===== config.mk =====
export PLATFORM = ihp-sg13g2
export DESIGN_NAME = pipeline_hazard_ctrl
export DESIGN_NICKNAME = d
export VERILOG_FILES = /design/src/rtl/hazard_ctrl_pkg.sv /design/src/rtl/hazard_sat_counter.sv /design/src/rtl/pipeline_hazard_ctrl.sv
export SDC_FILE = /design/constraint.sdc
export NUM_CORES = 1
export LEC_CHECK = 0
export BUFFER_PORTS_ARGS = -buffer_cell sg13g2_buf_2
export CAP_MARGIN = 20
export CORE_AREA = 17 17 80 83
export CTS_CLUSTER_DIAMETER = 60
export DETAILED_ROUTE_END_ITERATION = 10
export DIE_AREA = 0 0 97 100
export PLACE_DENSITY = 0.57
export SYNTH_ARGS = -nofsm -noshare
export SYNTH_HDL_FRONTEND = slang
export SYNTH_SLANG_ARGS = --single-unit

===== constraint.sdc =====
create_clock -name CLK -period 0.9 [get_ports CLK]
set_input_delay 0.045 -clock CLK [delete_from_list [all_inputs] [get_ports CLK]]
set_output_delay 0.045 -clock CLK [all_outputs]
set_load 0.03 [all_outputs]

===== src/rtl/hazard_ctrl_pkg.sv =====
// Shared encodings for the pipeline hazard controller: FSM state codes and the x0 register index.
package hazard_ctrl_pkg;
  localparam logic [1:0] ST_RUN      = 2'd0;
  localparam logic [1:0] ST_MEM_WAIT = 2'd1;
  localparam logic [1:0] ST_ERROR    = 2'd2;

  localparam logic [4:0] REG_X0 = 5'd0;
endpackage


===== src/rtl/hazard_sat_counter.sv =====
// Saturating event counter: counts up on inc_i, holds at all-ones, synchronous clear.
module hazard_sat_counter #(
  parameter int CNT_W = 32
) (
  input  logic             CLK,
  input  logic             clear_i,
  input  logic             inc_i,
  output logic [CNT_W-1:0] count_o
);
  logic [CNT_W-1:0] count_q;

  always_ff @(posedge CLK) begin
    if (clear_i) begin
      count_q <= '0;
    end else if (inc_i && (count_q != {CNT_W{1'b1}})) begin
      count_q <= count_q + CNT_W'(1);
    end
  end

  assign count_o = count_q;
endmodule


===== src/rtl/pipeline_hazard_ctrl.sv =====
// Stall/flush sequencer for the 5-stage pipeline: memory wait/timeout, load-use bubbles, branch flushes.
// Optional performance counters are enabled by defining HAZARD_PERF_EN.
module pipeline_hazard_ctrl
  import hazard_ctrl_pkg::*;
#(
  parameter int MEM_TIMEOUT = 16,
  parameter int CNT_W       = 32
) (
  input  logic             CLK,
  input  logic             Reset,
  input  logic             IDEX_MemRead,
  input  logic [4:0]       IDEX_Rd,
  input  logic [4:0]       IFID_Rs1,
  input  logic [4:0]       IFID_Rs2,
  input  logic             EX_BranchTaken,
  input  logic             EXMEM_MemAccess,
  input  logic             DMEM_Ack,
  output logic             DMEM_Req,
  output logic             PC_En,
  output logic             IFID_En,
  output logic             IDEX_En,
  output logic             EXMEM_En,
  output logic             MEMWB_En,
  output logic             IFID_Flush,
  output logic             IDEX_Flush,
  output logic             MEMWB_Bubble,
`ifdef HAZARD_PERF_EN
  output logic [CNT_W-1:0] Perf_StallCycles,
  output logic [CNT_W-1:0] Perf_LoadUse,
  output logic [CNT_W-1:0] Perf_Flushes,
`endif
  output logic             Mem_Error
);
  localparam int WC_W = $clog2(MEM_TIMEOUT + 1);

  logic [1:0]      state_q, state_d;
  logic [WC_W-1:0] wait_cnt_q, wait_cnt_d;
  logic            mem_stall;
  logic            load_use;
  logic            active;

  assign load_use = IDEX_MemRead && (IDEX_Rd != REG_X0) &&
                    ((IDEX_Rd == IFID_Rs1) || (IDEX_Rd == IFID_Rs2));
  assign active   = !Reset && (state_q != ST_ERROR);

  always_comb begin
    DMEM_Req     = 1'b0;
    Mem_Error    = 1'b0;
    mem_stall    = 1'b0;
    PC_En        = 1'b0;
    IFID_En      = 1'b0;
    IDEX_En      = 1'b0;
    EXMEM_En     = 1'b0;
    MEMWB_En     = 1'b0;
    IFID_Flush   = 1'b0;
    IDEX_Flush   = 1'b0;
    MEMWB_Bubble = 1'b0;
    if (!Reset) begin
      case (state_q)
        ST_RUN: begin
          DMEM_Req  = EXMEM_MemAccess;
          mem_stall = EXMEM_MemAccess && !DMEM_Ack;
        end
        ST_MEM_WAIT: begin
          DMEM_Req  = 1'b1;
          mem_stall = !DMEM_Ack;
        end
        ST_ERROR: Mem_Error = 1'b1;
        default: ;
      endcase
    end
    // Stall wins over everything; branch/load-use stay frozen upstream until release.
    if (active) begin
      if (mem_stall) begin
        MEMWB_En     = 1'b1;
        MEMWB_Bubble = 1'b1;
      end else if (EX_BranchTaken) begin
        {PC_En, IFID_En, IDEX_En, EXMEM_En, MEMWB_En} = 5'b11111;
        IFID_Flush = 1'b1;
        IDEX_Flush = 1'b1;
      end else if (load_use) begin
        {IDEX_En, EXMEM_En, MEMWB_En} = 3'b111;
        IDEX_Flush = 1'b1;
      end else begin
        {PC_En, IFID_En, IDEX_En, EXMEM_En, MEMWB_En} = 5'b11111;
      end
    end
  end

  always_comb begin
    state_d    = state_q;
    wait_cnt_d = wait_cnt_q;
    case (state_q)
      ST_RUN: begin
        if (mem_stall) begin
          state_d    = ST_MEM_WAIT;
          wait_cnt_d = WC_W'(1);
        end
      end
      ST_MEM_WAIT: begin
        if (DMEM_Ack) begin
          state_d    = ST_RUN;
          wait_cnt_d = '0;
        end else if (wait_cnt_q == WC_W'(MEM_TIMEOUT)) begin
          state_d = ST_ERROR;
        end else begin
          wait_cnt_d = wait_cnt_q + WC_W'(1);
        end
      end
      ST_ERROR: state_d = ST_ERROR;
      default: begin
        state_d    = ST_RUN;
        wait_cnt_d = '0;
      end
    endcase
  end

  always_ff @(posedge CLK) begin
    if (Reset) begin
      state_q    <= ST_RUN;
      wait_cnt_q <= '0;
    end else begin
      state_q    <= state_d;
      wait_cnt_q <= wait_cnt_d;
    end
  end

`ifdef HAZARD_PERF_EN
  hazard_sat_counter #(.CNT_W(CNT_W)) u_cnt_stall (
    .CLK     (CLK),
    .clear_i (Reset),
    .inc_i   (active && mem_stall),
    .count_o (Perf_StallCycles)
  );

  hazard_sat_counter #(.CNT_W(CNT_W)) u_cnt_load_use (
    .CLK     (CLK),
    .clear_i (Reset),
    .inc_i   (active && !mem_stall && !EX_BranchTaken && load_use),
    .count_o (Perf_LoadUse)
  );

  hazard_sat_counter #(.CNT_W(CNT_W)) u_cnt_flush (
    .CLK     (CLK),
    .clear_i (Reset),
    .inc_i   (active && !mem_stall && EX_BranchTaken),
    .count_o (Perf_Flushes)
  );
`endif
endmodule


===== ihp-sg13g2_excerpts/config.mk =====
# Excerpt of ihp-sg13g2/config.mk
# The design's config.mk overrides what is set with ?=.
export DONT_USE_CELLS += \
sg13g2_lgcp_1 \
sg13g2_sighold \
sg13g2_slgcp_1 \
sg13g2_dfrbp_2
export IO_PLACER_V ?= Metal2
export IO_PLACER_H ?= Metal3
export MIN_ROUTING_LAYER    ?= Metal2
export MAX_ROUTING_LAYER    ?= Metal5

===== ihp-sg13g2_excerpts/tech.lef =====
# Excerpt of ihp-sg13g2/lef/sg13g2_tech.lef
LAYER Metal2
  TYPE ROUTING ;
  DIRECTION VERTICAL ;
  PITCH 0.48 ;
  WIDTH 0.20 ;
END Metal2
LAYER Metal3
  TYPE ROUTING ;
  DIRECTION HORIZONTAL ;
  PITCH 0.42 ;
  WIDTH 0.20 ;
END Metal3
LAYER Metal4
  TYPE ROUTING ;
  DIRECTION VERTICAL ;
  PITCH 0.48 ;
  WIDTH 0.20 ;
END Metal4
LAYER Metal5
  TYPE ROUTING ;
  DIRECTION HORIZONTAL ;
  PITCH 0.42 ;
  WIDTH 0.20 ;
END Metal5
# Excerpt of ihp-sg13g2/lef/sg13g2_stdcell.lef
SITE CoreSite
  CLASS CORE ;
  SIZE 0.48 BY 3.78 ;
END CoreSite

===== ihp-sg13g2_excerpts/setRC.tcl =====
# Excerpt of ihp-sg13g2/setRC.tcl
# kohm/um and pF/um, for estimates until the routed wires are extracted.
set_layer_rc -layer Metal2 -resistance 2.53519E-03 -capacitance 1.69121E-04
set_layer_rc -layer Metal3 -resistance 1.54329E-03 -capacitance 1.82832E-04
set_layer_rc -layer Metal4 -resistance 6.31424E-04 -capacitance 1.66454E-04
set_layer_rc -layer Metal5 -resistance 6.84051E-04 -capacitance 8.57431E-05
set_wire_rc -signal -resistance 2.07259E-03 -capacitance 1.73072E-04
set_wire_rc -clock -resistance 2.48603E-03 -capacitance 1.44812E-04

===== ihp-sg13g2_excerpts/cells.lib =====
/* An excerpt, not the whole library; the values are those that the flow read. It holds, for a
   selection of cell families, the type with the most total area after synthesis of run 1. Some
   cells of the worst setup path after synthesis of run 1 are included. Delay tables are given for
   some arcs of that path. Everything else is left out. */
/* ihp-sg13g2/lib/sg13g2_stdcell_typ_1p20V_25C.lib */
library (sg13g2_stdcell_typ_1p20V_25C) {
  delay_model : table_lookup;
  capacitive_load_unit (1,pf);
  leakage_power_unit : "1pW";
  time_unit : "1ns";
  voltage_unit : "1V";
  nom_temperature : 25;
  nom_voltage : 1.2;
  operating_conditions (sg13g2_stdcell_typ_1p20V_25C) {
    process : 1;
    temperature : 25;
    voltage : 1.2;
  }
  lu_table_template (TIMING_DELAY_7x7ds1) {
    variable_1 : input_net_transition;
    variable_2 : total_output_net_capacitance;
  }
  cell (sg13g2_a21oi_1) {
    area : 9.072;
    cell_leakage_power : 114.477;
    pin (Y) {
      direction : "output";
      function : "!((A1*A2)+B1)";
      timing () {
        related_pin : "A1";
        timing_sense : negative_unate;
        timing_type : combinational;
        cell_rise (TIMING_DELAY_7x7ds1) {
          index_1 ("0.0186, 0.0966, 0.174, 0.3294, 0.6408, 1.263, 2.5074");
          index_2 ("0.001, 0.0234, 0.039, 0.0648, 0.108, 0.18, 0.3");
          values ( \
            "0.0469102, 0.178703, 0.268736, 0.417645, 0.666346, 1.08112, 1.77306", \
            "0.0726478, 0.211162, 0.301619, 0.450773, 0.700058, 1.11469, 1.80719", \
            "0.0867366, 0.238452, 0.33006, 0.479457, 0.728737, 1.14493, 1.8359", \
            "0.104241, 0.286579, 0.384197, 0.536899, 0.787412, 1.20277, 1.8944", \
            "0.123357, 0.362764, 0.476565, 0.644055, 0.90416, 1.32262, 2.015", \
            "0.142695, 0.469674, 0.613915, 0.814119, 1.10644, 1.5496, 2.25152", \
            "0.167298, 0.610371, 0.806202, 1.06678, 1.42268, 1.93598, 2.69387" \
          );
        }
      }
    }
    pin (A1) {
      direction : "input";
      capacitance : 0.00301392;
    }
    pin (A2) {
      direction : "input";
      capacitance : 0.00304949;
    }
    pin (B1) {
      direction : "input";
      capacitance : 0.00287829;
    }
  }
  cell (sg13g2_dfrbpq_1) {
    area : 48.9888;
    cell_leakage_power : 510.516;
    pin (Q) {
      direction : "output";
      function : "IQ";
      timing () {
        related_pin : "CLK";
        timing_sense : non_unate;
        timing_type : rising_edge;
        cell_rise (TIMING_DELAY_7x7ds1) {
          index_1 ("0.0186, 0.0966, 0.174, 0.3294, 0.6408, 1.263, 2.5074");
          index_2 ("0.001, 0.0234, 0.039, 0.0648, 0.108, 0.18, 0.3");
          values ( \
            "0.156312, 0.221556, 0.264872, 0.336742, 0.456284, 0.655461, 0.98727", \
            "0.193883, 0.259702, 0.303134, 0.374646, 0.494267, 0.693571, 1.02603", \
            "0.219552, 0.28525, 0.328671, 0.400172, 0.519756, 0.718981, 1.05283", \
            "0.258003, 0.323679, 0.367198, 0.438686, 0.558207, 0.75734, 1.0894", \
            "0.313349, 0.378983, 0.422406, 0.494019, 0.613563, 0.812697, 1.14462", \
            "0.389671, 0.455303, 0.498808, 0.570266, 0.689911, 0.889149, 1.22102", \
            "0.492522, 0.55849, 0.601935, 0.673454, 0.793027, 0.992345, 1.32417" \
          );
        }
      }
    }
    pin (CLK) {
      direction : "input";
      capacitance : 0.00276968;
    }
    pin (D) {
      direction : "input";
      capacitance : 0.00141962;
    }
    pin (RESET_B) {
      direction : "input";
      capacitance : 0.00508666;
    }
    ff (IQ,IQN) {
      clear : "RESET_B'";
      clocked_on : "CLK";
      next_state : "D";
    }
  }
  cell (sg13g2_nor3_1) {
    area : 9.072;
    cell_leakage_power : 95.0841;
    pin (Y) {
      direction : "output";
      function : "!(A+B+C)";
    }
    pin (A) {
      direction : "input";
      capacitance : 0.00301098;
    }
    pin (B) {
      direction : "input";
      capacitance : 0.00302226;
    }
    pin (C) {
      direction : "input";
      capacitance : 0.00289876;
    }
  }
  cell (sg13g2_o21ai_1) {
    area : 9.072;
    cell_leakage_power : 126.64;
    pin (Y) {
      direction : "output";
      function : "!((A1+A2)*B1)";
    }
    pin (A1) {
      direction : "input";
      capacitance : 0.00337155;
    }
    pin (A2) {
      direction : "input";
      capacitance : 0.0033406;
    }
    pin (B1) {
      direction : "input";
      capacitance : 0.00320963;
    }
  }
  cell (sg13g2_xor2_1) {
    area : 14.5152;
    cell_leakage_power : 184.817;
    pin (X) {
      direction : "output";
      function : "(A^B)";
    }
    pin (A) {
      direction : "input";
      capacitance : 0.00574527;
    }
    pin (B) {
      direction : "input";
      capacitance : 0.00513561;
    }
  }
}

# ---- Word-level counts from Yosys, hierarchy flattened
# Index checks and enable logic that the tools add are counted.
dict set report op_classes {
  n_reduce_logical 11
  shift 0
  n_addsub 1
  n_mux 30
  n_bitwise 1
  eq_ne 9
  mul 0
  magnitude_cmp 0
  div 0
}
# cell n
set op_table {}
lappend op_table {{$mux W1} 20}
lappend op_table {{$mux W5} 3}
lappend op_table {{$pmux W5 S3} 1}
lappend op_table {{$eq A5 B5 Y1} 2}
lappend op_table {{$mux W2} 3}
lappend op_table {{$ne A3 B3 Y1 const B} 2}
lappend op_table {{$pmux W2 S3} 1}
lappend op_table {{$add A5 B1 Y5 const B} 1}
lappend op_table {{$eq A5 B5 Y1 const B} 1}
lappend op_table {{$reduce_bool A5 Y1} 1}
lappend op_table {{$logic_and A1 B1 Y1} 4}
lappend op_table {{$ne A2 B2 Y1 const B} 2}
lappend op_table {{$pmux W1 S2} 2}
lappend op_table {{$reduce_and A3 Y1} 1}
lappend op_table {{$eq A2 B1 Y1 const B} 1}
lappend op_table {{$eq A2 B2 Y1 const B} 1}
lappend op_table {{$logic_not A1 Y1} 2}
lappend op_table {{$logic_not A2 Y1} 1}
lappend op_table {{$reduce_and A2 Y1} 1}
lappend op_table {{$logic_or A1 B1 Y1} 1}
lappend op_table {{$not A1 Y1} 1}
dict set report totals {
  regBits 7
  latch_bits 0
  romBits 0
  ram_bits 0
  mem_count 0
}

# ---- Longest topological paths before layout
# Gate-level depths: netlist of run 1.
dict set report logic_depth {
  ltp_word 7
  ltp_mapped 6
  depth_no_buf 5
}

# ---- Least setup slack after synthesis of run 1
# Ideal clock, no wire load.
dict set report synth_path {
  path_kind {reg2out}
  from {register state_q[0]}
  to {output PC_En}
  t_required_ns 0.855
  path_buffers 1
  path_stages_with_launch 6
  setup_slack_ns -0.606
  arrival_time_ns 1.461
  path_cell_list {dfrbpq_1 -> inv_1 -> a21oi_1 -> nor2b_1 -> nor2b_1 -> buf_1}
}
dict set report synth_via {
  elab_chain_cells 5
}
# item line
set synth_lines {}
lappend synth_lines {{start, declared} pipeline_hazard_ctrl.sv:36} ;# logic [1:0] state_q, state_d;
lappend synth_lines {{start signal, assigned} pipeline_hazard_ctrl.sv:123} ;# state_q <= state_d;
lappend synth_lines {{$eq A2 B1 Y1 / $logic_not A2 Y1 (equally long branches)} pipeline_hazard_ctrl.sv:59} ;# case (state_q)
lappend synth_lines {{$pmux W1 S2} pipeline_hazard_ctrl.sv:59}
lappend synth_lines {{$mux W1} pipeline_hazard_ctrl.sv:58} ;# if (!Reset) begin
lappend synth_lines {{$mux W1} --}
lappend synth_lines {{$mux W1 (*)} --}
lappend synth_lines {{end, declared} pipeline_hazard_ctrl.sv:19} ;# output logic PC_En,
# Mark *: on every way between the ends. The rest lies on a longest branch, timed or not.

# ---- Final worst setup path of run 1
dict set report layout_path {
  from {register state_q[0]}
  to {output IDEX_Flush}
}
dict set report layout_via {
  elab_chain_cells 5
}
# item line
set layout_lines {}
lappend layout_lines {{$eq A2 B1 Y1 / $logic_not A2 Y1 (equally long branches)} pipeline_hazard_ctrl.sv:59}
lappend layout_lines {{$pmux W1 S2} pipeline_hazard_ctrl.sv:59}
lappend layout_lines {{$mux W1} pipeline_hazard_ctrl.sv:58}
lappend layout_lines {{$mux W1} pipeline_hazard_ctrl.sv:74} ;# if (mem_stall) begin
lappend layout_lines {{$mux W1 (*)} pipeline_hazard_ctrl.sv:73} ;# if (active) begin
lappend layout_lines {{end, declared} pipeline_hazard_ctrl.sv:25} ;# output logic IDEX_Flush,
# Marks and branches as above.

# ---- The excerpt's cells in the synthesized netlist of run 1
# lib_cell n area_um2
set synth_cells_by_type {}
lappend synth_cells_by_type {dfrbpq_1 7 342.9}
lappend synth_cells_by_type {xor2_1 10 145.2}
lappend synth_cells_by_type {o21ai_1 7 63.5}
lappend synth_cells_by_type {a21oi_1 6 54.4}
lappend synth_cells_by_type {nor3_1 6 54.4}
lappend synth_cells_by_type {{types not in the excerpt (17)} 40 408.2}
lappend synth_cells_by_type {{all cells} 76 1068.6}

# ---- Slew, load and delay along the worst setup path after synthesis of run 1
# Ideal clock, no wire load.
dict set report synth_path_start {
  path_kind {reg2out}
  launch_clk_at_ns 0.0000
}
# lib_cell pins edge_in_out input_transition_ns load_pF arc_delay_ns
set synth_arcs {}
lappend synth_arcs {dfrbpq_1 {CLK -> Q} {rise -> rise} 0.0000 0.0215 0.2070}
lappend synth_arcs {inv_1 {A -> Y} {rise -> fall} 0.0959 0.0120 0.0776}
lappend synth_arcs {a21oi_1 {A1 -> Y} {fall -> rise} 0.0562 0.0323 0.2458}
lappend synth_arcs {nor2b_1 {B_N -> Y} {rise -> rise} 0.2898 0.0397 0.3765}
lappend synth_arcs {nor2b_1 {B_N -> Y} {rise -> rise} 0.3394 0.0323 0.3431}
lappend synth_arcs {buf_1 {A -> X} {rise -> rise} 0.2794 0.0300 0.2108}
dict set report synth_capture {
  arrival_time_ns 1.4609
  t_required_ns 0.8550
  setup_slack_ns -0.6059
}

==> results of run 1 <==
[how the worst max path moves through the flow]
stage,from,slack [ns],endpoint,cells after the start
after floorplan,state_q[0],-0.24,PC_En,5
after CTS,state_q[0],-0.07,IFID_En,6
after global placement,wait_cnt_q[0],0.001,wait_cnt_q[3],5
after detailed placement,wait_cnt_q[0],-0.06,wait_cnt_q[0],5
final,state_q[0],-0.09,IDEX_Flush,7
after global routing,state_q[1],-0.15,wait_cnt_q[4],7
[flip-flops by register name (all words and copies together), names as in the netlist]
register and count:
wait_cnt_q 5, state_q 2
[kinds of logic (layout without fill, tap and decap cells)]
logic type      count (synthesis)  after routing  share of synthesized area [%]
buf+inv                         5             62                           6.62
compound gates                 15             15                           13.1
other cells                     1              7                          0.679
simple gates                   37             37                           32.6
flops                           7              7                           32.1
xor+xnor                       11             11                           14.9
[stage by stage]
| stage | setup slack [ns] | utilization, % | instance area (µm²) |
|---|---|---|---|
| 2_1_floorplan | -0.245 | - | 1150 |
| 6_report | -0.0926 | 44.9 | 1690 |
| 3_5_place_dp | -0.0580 | 38.4 | 1450 |
| 3_3_place_gp | 0.00109 | 38.4 | 1450 |
| 5_1_grt | -0.153 | 44.9 | 1690 |
| 4_1_cts | -0.0744 | 43.0 | 1620 |
[layer usage]
layer,up-vias,part of all wire (%)
Metal5,-,0
Metal1,384,-
Metal4,0,1.8
Metal3,10,33
Metal2,322,65
[worst min-delay path: cells and delay by family]
family                 cells  cell delay [ns]
buffers and inverters      1             0.09
and+or+nand+nor            2             0.11
AOI/OAI and AO/OA          1             0.05
[what timing repair did]
action                     in CTS  in global routing
pin swaps                       7                  9
gates resized for setup        14                  8
setup buffers                   9                  4
setup endpoints to repair      11                 13
hold buffers                    0                  0
[synth_stat cells]
cell type  instances
tiehi              1
nor4_1             1
dfrbpq_1           7
or4_1              1
a22oi_1            2
nor2b_1            5
nor3_1             6
nor4_2             1
and2_1             5
nand3b_1           2
buf_1              2
a21oi_1            6
xor2_1            10
o21ai_1            7
nand2b_1           2
nand2_1            3
inv_1              2
nand3_1            2
nor2_1             7
xnor2_1            1
nand4_1            2
buf_16             1
[final cells by class]
type	instances	share of cell area, %
Multi-Input combinational cell	63	40.1
Timing Repair Buffer	56	33.7
Sequential cell	7	20.4
Tie cell	7	3.00
Clock buffer	3	1.61
Inverter	2	0.749
Clock inverter	1	0.321
[power breakdown]
part	switching [mW]	internal [mW]
Clock	0.0756	0.0692
Combinational	0.100	0.106
Sequential	0.00373	0.427
==> flow_summary.json, run 1 <==
{
  "status": "complete, but fails checks",
  "violations": "negative setup slack",
  "drv_fanout": 0,
  "path_cells": "nor2_2 -> nor4_2 -> buf_2 -> nor2b_2 -> buf_1 -> and2_2 -> buf_8",
  "cts-root-buf": "buf_2",
  "grt_usage_pct": 4.17,
  "crit_arrival_ns": 0.95,
  "cp-start-kind": "flip-flop",
  "fp.dieW_um": 97,
  "cap_violations": 0,
  "dr_wl_metal4_um": 50,
  "die_y_um": 100,
  "multi_input_area_um2": 680,
  "overflow": 0,
  "ys_types": 22,
  "dieArea_um2": 9700,
  "regArea_um2": 347,
  "clkLatencyLatePin_ns": 0.16,
  "vias": 716,
  "postLayoutSetupSlackWorst_ns": -0.0926,
  "synth_top_area_share_pct": 32.1,
  "wirelength_metal2_mm": 1.82,
  "netlist_area_um2": 1070,
  "n_antenna_cell": 0,
  "htree_levels": 1,
  "worst_path_largest_cell_delay_ns": 0.22,
  "core_region_area_um2": 3770,
  "clock_sinks": 7,
  "hold_viol": 0,
  "slew_headroom_pct": 91.2,
  "cellLeakagePower_nw": 139,
  "grt_pass1_wl_mm": 4.33,
  "area_growth_pct": 58.6,
  "final_common_cell": "buf_2",
  "min_path_type": "input pin to flip-flop",
  "initial_core_util_pct": 28.3,
  "avgSynthCellArea_um2": 14.1,
  "finalCritPeriodShare_pct": 110,
  "via_per_inst": 5.15,
  "grt_max_degree": 9,
  "holdCritStartpoint": "DMEM_Ack",
  "drc": 0,
  "place_inst": 123,
  "portBuffers": 30,
  "ios": 31,
  "drive_gt1_share_pct": 37.4,
  "clockBufferDepth": 2,
  "worst_slew_pin_slew_ns": 0.221,
  "yosysSeqAreaShare_pct": 32.1,
  "cp_max_fo": 3,
  "synth_cells": 76,
  "busiest_layer": "Metal2",
  "clk_pin_slew_ns": 0.05,
  "path_buf_inv": 3,
  "endpoint_kind": "primary output",
  "slew_viol_final": 0,
  "use_metal3_pct": 4.82,
  "r2r-start": "state_q[0]",
  "grt_use_metal4_pct": 0,
  "nets": 161,
  "whs_endpoint": "wait_cnt_q[3]",
  "fill_cells": 244,
  "num_rows": 16,
  "cts_tree": "built",
  "critPathKind": "flip-flop to primary output",
  "power_mw": 0.782,
  "crit_family": "simple AND/OR/NAND/NOR gates",
  "final_cells": 139,
  "max_freq_ghz": 1.01,
  "num_tap_cells": 0,
  "grt_pass1_vias": 711,
  "drt_iter0_drc": 38,
  "dr.pass1.iters": 4,
  "power_density_nw_per_um2": 462,
  "antenna_found_initial": 0,
  "synth_area_leaders": "dfrbpq_1, xor2_1, o21ai_1",
  "grtUsagemetal2_pct": 13.2,
  "ys_ff_latch": 7,
  "critical_path.slowest_cell": "dfrbpq_2",
  "cts-buffers-inserted": 3,
  "wl_per_cell_um": 20.1,
  "hpwl_mm": 2.24,
  "finalSetupViolCount": 10,
  "reg2reg_depth": 7,
  "synth_top_area_cell": "dfrbpq_1",
  "gp_congestion": 0.445,
  "rsz0062_at_grt": "yes",
  "yosys_warnings": 1,
  "final_cell_mix": "buf_2, buf_1, xor2_1",
  "setup_tns_ns": -0.534,
  "whs_ns": 0.184,
  "max-vdd-ir-drop_mv": 4.49,
  "wirelength_mm": 2.79,
  "dr_wl_metal3_um": 924,
  "ant_nets": 0,
  "r2r_slack_ns": -0.05,
  "crit_required_ns": 0.85,
  "hold_depth": 4,
  "period_minus_slack_ns": 0.993,
  "fin_worst_skew_ns": 0.00518,
  "worstReg2RegEnd": "wait_cnt_q[0]"
}
Note: power is estimated with default switching activity, not from simulation.
==> inputs of run 2 (changes only) <==
--- a/constraint.sdc
+++ b/constraint.sdc
@@ -3,2 +3,2 @@
 set_output_delay 0.045 -clock CLK [all_outputs]
-set_load 0.03 [all_outputs]
+set_load 0.02 [all_outputs]
==> flow_summary.json, run 2 (synthesized netlist as in run 1, its figures left out) <==
{
  "core_region_area_um2": 3770,
  "grt_pass1_vias": 699,
  "dr_wl_metal4_um": 12,
  "slew_viol_final": 0,
  "power_mw": 0.787,
  "drive_gt1_share_pct": 37.6,
  "clkLatencyLatePin_ns": 0.15,
  "period_minus_slack_ns": 1.01,
  "hold_viol": 0,
  "netSwitchingFraction_pct": 21.9,
  "final_cell_mix": "buf_2, buf_1, xor2_1",
  "hpwl_mm": 2.24,
  "area_growth_pct": 63.0,
  "drv_fanout": 0,
  "clk_pin_slew_ns": 0.05,
  "rsz0062_at_grt": "yes",
  "overflow": 0,
  "crit_family": "buffers and inverters",
  "grt_pass1_wl_mm": 4.26,
  "path_buf_inv": 3,
  "violations": "negative setup slack",
  "fin_util_pct": 46.2,
  "netSwitchingPower_mw": 0.173,
  "cts-buffers-inserted": 3,
  "internal_power_mw": 0.614,
  "portBuffers": 30,
  "nets": 163,
  "max_freq_ghz": 0.988,
  "hold_buffers": 0,
  "cellLeakagePower_nw": 136,
  "dpl_cell_area_um2": 1450,
  "antenna_found_initial": 0,
  "clock_sinks": 7,
  "status": "complete, but fails checks",
  "cap_violations": 0,
  "seq_power_share_pct": 54.7,
  "fp.dieW_um": 97,
  "path_cells": "nor2_2 -> nor4_2 -> buf_2 -> buf_1 -> buf_2 -> nor2_2 -> o21ai_1 -> a21oi_1",
  "initial_core_util_pct": 28.3,
  "fill_cells": 248,
  "htree_levels": 1,
  "cp-start-kind": "flip-flop",
  "drt_iter0_drc": 35,
  "finalSetupViolCount": 13,
  "p_comb_share_pct": 27.0,
  "via_per_inst": 5.04,
  "dr.pass1.iters": 4,
  "grt_usage_pct": 4.11,
  "wirelength_metal2_mm": 1.88,
  "power_density_nw_per_um2": 452,
  "wirelength_mm": 2.88,
  "clockBufferDepth": 2,
  "final_common_cell": "buf_2",
  "fin_worst_skew_ns": 0.00314,
  "dieArea_um2": 9700,
  "final_area_um2": 1740,
  "n_antenna_cell": 0,
  "grt_max_degree": 9,
  "ios": 31,
  "finalCritPeriodShare_pct": 112,
  "worst_slew_pin_slew_ns": 0.265,
  "cp_max_fo": 3,
  "slew_headroom_pct": 89.4,
  "critical_path.slowest_cell": "dfrbpq_2",
  "place_inst": 123,
  "max-vdd-ir-drop_mv": 4.74,
  "crit_required_ns": 0.93,
  "cts_tree": "built",
  "reg_top3": "wait_cnt_q (5), state_q (2)",
  "largest_reg_flops": 5,
  "gp_congestion": 0.439,
  "top_register": "wait_cnt_q",
  "num_tap_cells": 0,
  "worst_path_largest_cell_delay_ns": 0.21,
  "critPathKind": "flip-flop to flip-flop",
  "wl_per_cell_um": 20.4,
  "multi_input_area_um2": 686,
  "drc": 0,
  "vias": 711,
  "num_rows": 16,
  "p_clk_share_pct": 18.3,
  "die_y_um": 100,
  "ant_nets": 0,
  "crit_arrival_ns": 1.04,
  "regArea_um2": 347,
  "final_cells": 141,
  "dr_wl_metal3_um": 995,
  "endpoint_kind": "flip-flop",
  "min_path_type": "input pin to flip-flop",
  "cts-root-buf": "buf_2",
  "postLayoutSetupSlackWorst_ns": -0.112
}
[run 2: worst reg2reg max path, delay by kind of cell, from the launching register on]
family	cells	stage delay, ns
flip-flops	1	0.21
AND/OR/NAND/NOR	3	0.24
buffers and inverters	3	0.29
AO/OA/AOI/OAI	2	0.17
[run 2: path summary, 6_finish.rpt]
kind,endpoint,slack (ns),cells after the start,startpoint
worst max-delay path,wait_cnt_q[1],-0.11,8,state_q[0]
worst min-delay path,wait_cnt_q[3],0.19,4,DMEM_Ack
worst max register to register,wait_cnt_q[1],-0.11,8,state_q[0]
worst min register to register,state_q[1],0.36,2,state_q[1]
[run 2: final cells by class]
| class | instances | share of cell area, % |
|---|---|---|
| clock inverters | 1 | 0.313 |
| tie cells | 7 | 2.92 |
| flip-flops and latches | 7 | 19.9 |
| multi-input cells | 63 | 39.4 |
| repair buffers | 58 | 35.2 |
| clock buffers | 3 | 1.56 |
| inverters | 2 | 0.729 |
[run 2: per-layer routing]
metal / track usage, % / share of wire [%] / vias up
Metal1: - / - / 388
Metal2: 12.0 / 65 / 317
Metal3: 5.43 / 35 / 6
Metal5: 0 / 0 / -
Metal4: 0 / 0.42 / 0
[run 2: stage by stage]
stage          setup WS, ns  setup TNS, ns  hold slack [ns]
2_1_floorplan        -0.121         -0.507            0.148
3_3_place_gp       -0.00706       -0.00706            0.290
3_5_place_dp        -0.0284        -0.0746            0.291
4_1_cts             -0.0725         -0.416            0.169
5_1_grt              -0.197          -2.12            0.203
6_report             -0.112          -1.08            0.186
[run 2: power by group through the flow]
stage	Combinational, mW	Sequential [mW]	Clock, mW
CTS	0.178	0.429	0.152
floorplan	0.0876	0.438	0
global route	0.228	0.430	0.167
global placement	0.155	0.435	0
detailed placement	0.157	0.435	0
finish	0.212	0.430	0.144
[run 2: what timing repair did]
item	CTS	global route
setup endpoints to repair	8	15
hold endpoints to repair	0	0
gates resized for setup	6	12
pin swaps	3	4
setup buffers	12	4
==> inputs of run 3 (changes only) <==
- PLACE_DENSITY: 0.57 -> default
- PLACE_DENSITY_LB_ADDON: default -> 0.05
- SETUP_SLACK_MARGIN: default -> 0.15
==> flow_summary.json, run 3 (synthesized netlist as in run 1, its figures left out) <==
{
  "slew_viol_final": 0,
  "min_path_type": "input pin to flip-flop",
  "largest_reg_flops": 5,
  "via_per_inst": 5.03,
  "hpwl_mm": 2.23,
  "critical_path.slowest_cell": "dfrbpq_2",
  "reg_top3": "wait_cnt_q (5), state_q (2)",
  "endpoint_kind": "primary output",
  "finalSetupViolCount": 14,
  "clockBufferDepth": 2,
  "fp.dieW_um": 97,
  "hold_viol": 0,
  "drt_iter0_drc": 96,
  "drive_gt1_share_pct": 44.0,
  "final_cell_mix": "buf_2, buf_1, xor2_1, buf_8",
  "max-vdd-ir-drop_mv": 4.37,
  "cts-root-buf": "buf_2",
  "path_cells": "inv_2 -> buf_8 -> a21oi_2 -> nor2b_2 -> nor2b_2 -> buf_8",
  "wirelength_metal2_mm": 1.72,
  "cp-start-kind": "flip-flop",
  "gp_congestion": 0.540,
  "overflow": 0,
  "critPathKind": "flip-flop to primary output",
  "postLayoutSetupSlackWorst_ns": -0.0957,
  "cts_tree": "built",
  "r2r_slack_ns": -0.1,
  "core_region_area_um2": 3770,
  "power_mw": 0.804,
  "max_freq_ghz": 1.00,
  "hold_buffers": 0,
  "crit_required_ns": 0.85,
  "period_minus_slack_ns": 0.996,
  "grt_pass1_wl_mm": 4.32,
  "initial_core_util_pct": 28.3,
  "area_growth_pct": 75.6,
  "grt_pass1_vias": 693,
  "cp_max_fo": 4,
  "dr_wl_metal3_mm": 1.20,
  "crit_arrival_ns": 0.95,
  "place_inst": 124,
  "violations": "negative setup slack",
  "fill_cells": 223,
  "dr.pass1.iters": 4,
  "ant_nets": 0,
  "antenna_found_initial": 0,
  "wirelength_mm": 3.06,
  "dieArea_um2": 9700,
  "clkLatencyLatePin_ns": 0.15,
  "worst_slew_pin_slew_ns": 0.258,
  "num_rows": 16,
  "nets": 172,
  "fin_worst_skew_ns": 0.000385,
  "wl_per_cell_um": 20.4,
  "status": "complete, but fails checks",
  "clk_pin_slew_ns": 0.05,
  "ios": 31,
  "slew_headroom_pct": 89.7,
  "final_cells": 150,
  "power_density_nw_per_um2": 428,
  "top_layer_used": "Metal4",
  "final_common_cell": "buf_2",
  "n_antenna_cell": 0,
  "htree_levels": 1,
  "drc": 0,
  "worst_path_largest_cell_delay_ns": 0.21,
  "drv_fanout": 0,
  "portBuffers": 30,
  "clock_sinks": 7,
  "grt_max_degree": 9,
  "grt_usage_pct": 4.28,
  "rsz0062_at_grt": "yes",
  "cap_violations": 0,
  "crit_start": "state_q[0]",
  "finalCritPeriodShare_pct": 111,
  "cts-buffers-inserted": 3,
  "cellLeakagePower_nw": 134,
  "vias": 754,
  "pre_cts_slack_ns": -0.0482,
  "holdCritStartpoint": "DMEM_Ack",
  "die_y_um": 100,
  "top_register": "wait_cnt_q",
  "r2r-start": "state_q[0]",
  "dr_wl_metal4_um": 131,
  "num_tap_cells": 0
}
[run 3: layout make-up]
| type | instances | area [µm²] | area share [%] |
|---|---|---|---|
| Tie cell | 7 | 50.8 | 2.71 |
| Timing Repair Buffer | 67 | 722 | 38.5 |
| Inverter | 2 | 12.7 | 0.677 |
| Multi-Input combinational cell | 63 | 709 | 37.8 |
| Sequential cell | 7 | 348 | 18.6 |
| Clock buffer | 3 | 27.2 | 1.45 |
| Clock inverter | 1 | 5.44 | 0.290 |
[run 3: final timing paths]
path	endpoint	cells after the start
worst max-delay path	IFID_En	6
worst min-delay path	wait_cnt_q[3]	4
worst max register to register	wait_cnt_q[0]	6
worst min register to register	wait_cnt_q[4]	3
[run 3: stage by stage]
step / hold WS [ns] / setup TNS (ns) / area, µm² / util (%)
2_1_floorplan: 0.148 / -0.509 / 1130 / -
3_3_place_gp: 0.305 / -0.109 / 1460 / 38.6
3_5_place_dp: 0.308 / -0.172 / 1460 / 38.6
4_1_cts: 0.156 / -0.686 / 1730 / 45.8
5_1_grt: 0.183 / -2.01 / 1880 / 49.7
6_report: 0.175 / -0.804 / 1880 / 49.7
[run 3: per-layer routing]
layer   global-route usage [%]  vias up
Metal1                       -      407
Metal2                    11.7      325
Metal3                    6.08       22
Metal4                   0.213        0
Metal5                       0        -
[run 3: repair_timing]
item | in CTS | in global routing
setup buffers | 15 | 7
endpoints found under the setup margin | 16 | 17
resized for setup | 15 | 18
pin swaps | 11 | 14
[run 3: power breakdown]
part / total (mW) / switching (mW) / internal (mW)
clock: 0.147 / 0.0781 / 0.0693
combinational: 0.225 / 0.0980 / 0.127
sequential: 0.431 / 0.00297 / 0.428
total: 0.804 / 0.179 / 0.624
[run 3: worst max-delay path: cells and delay by family, from the launching register on]
kind	cells	cell delay (ns)
AOI/OAI and AO/OA	1	0.06
and+or+nand+nor	2	0.31
DFF	1	0.21
buffers and inverters	3	0.22
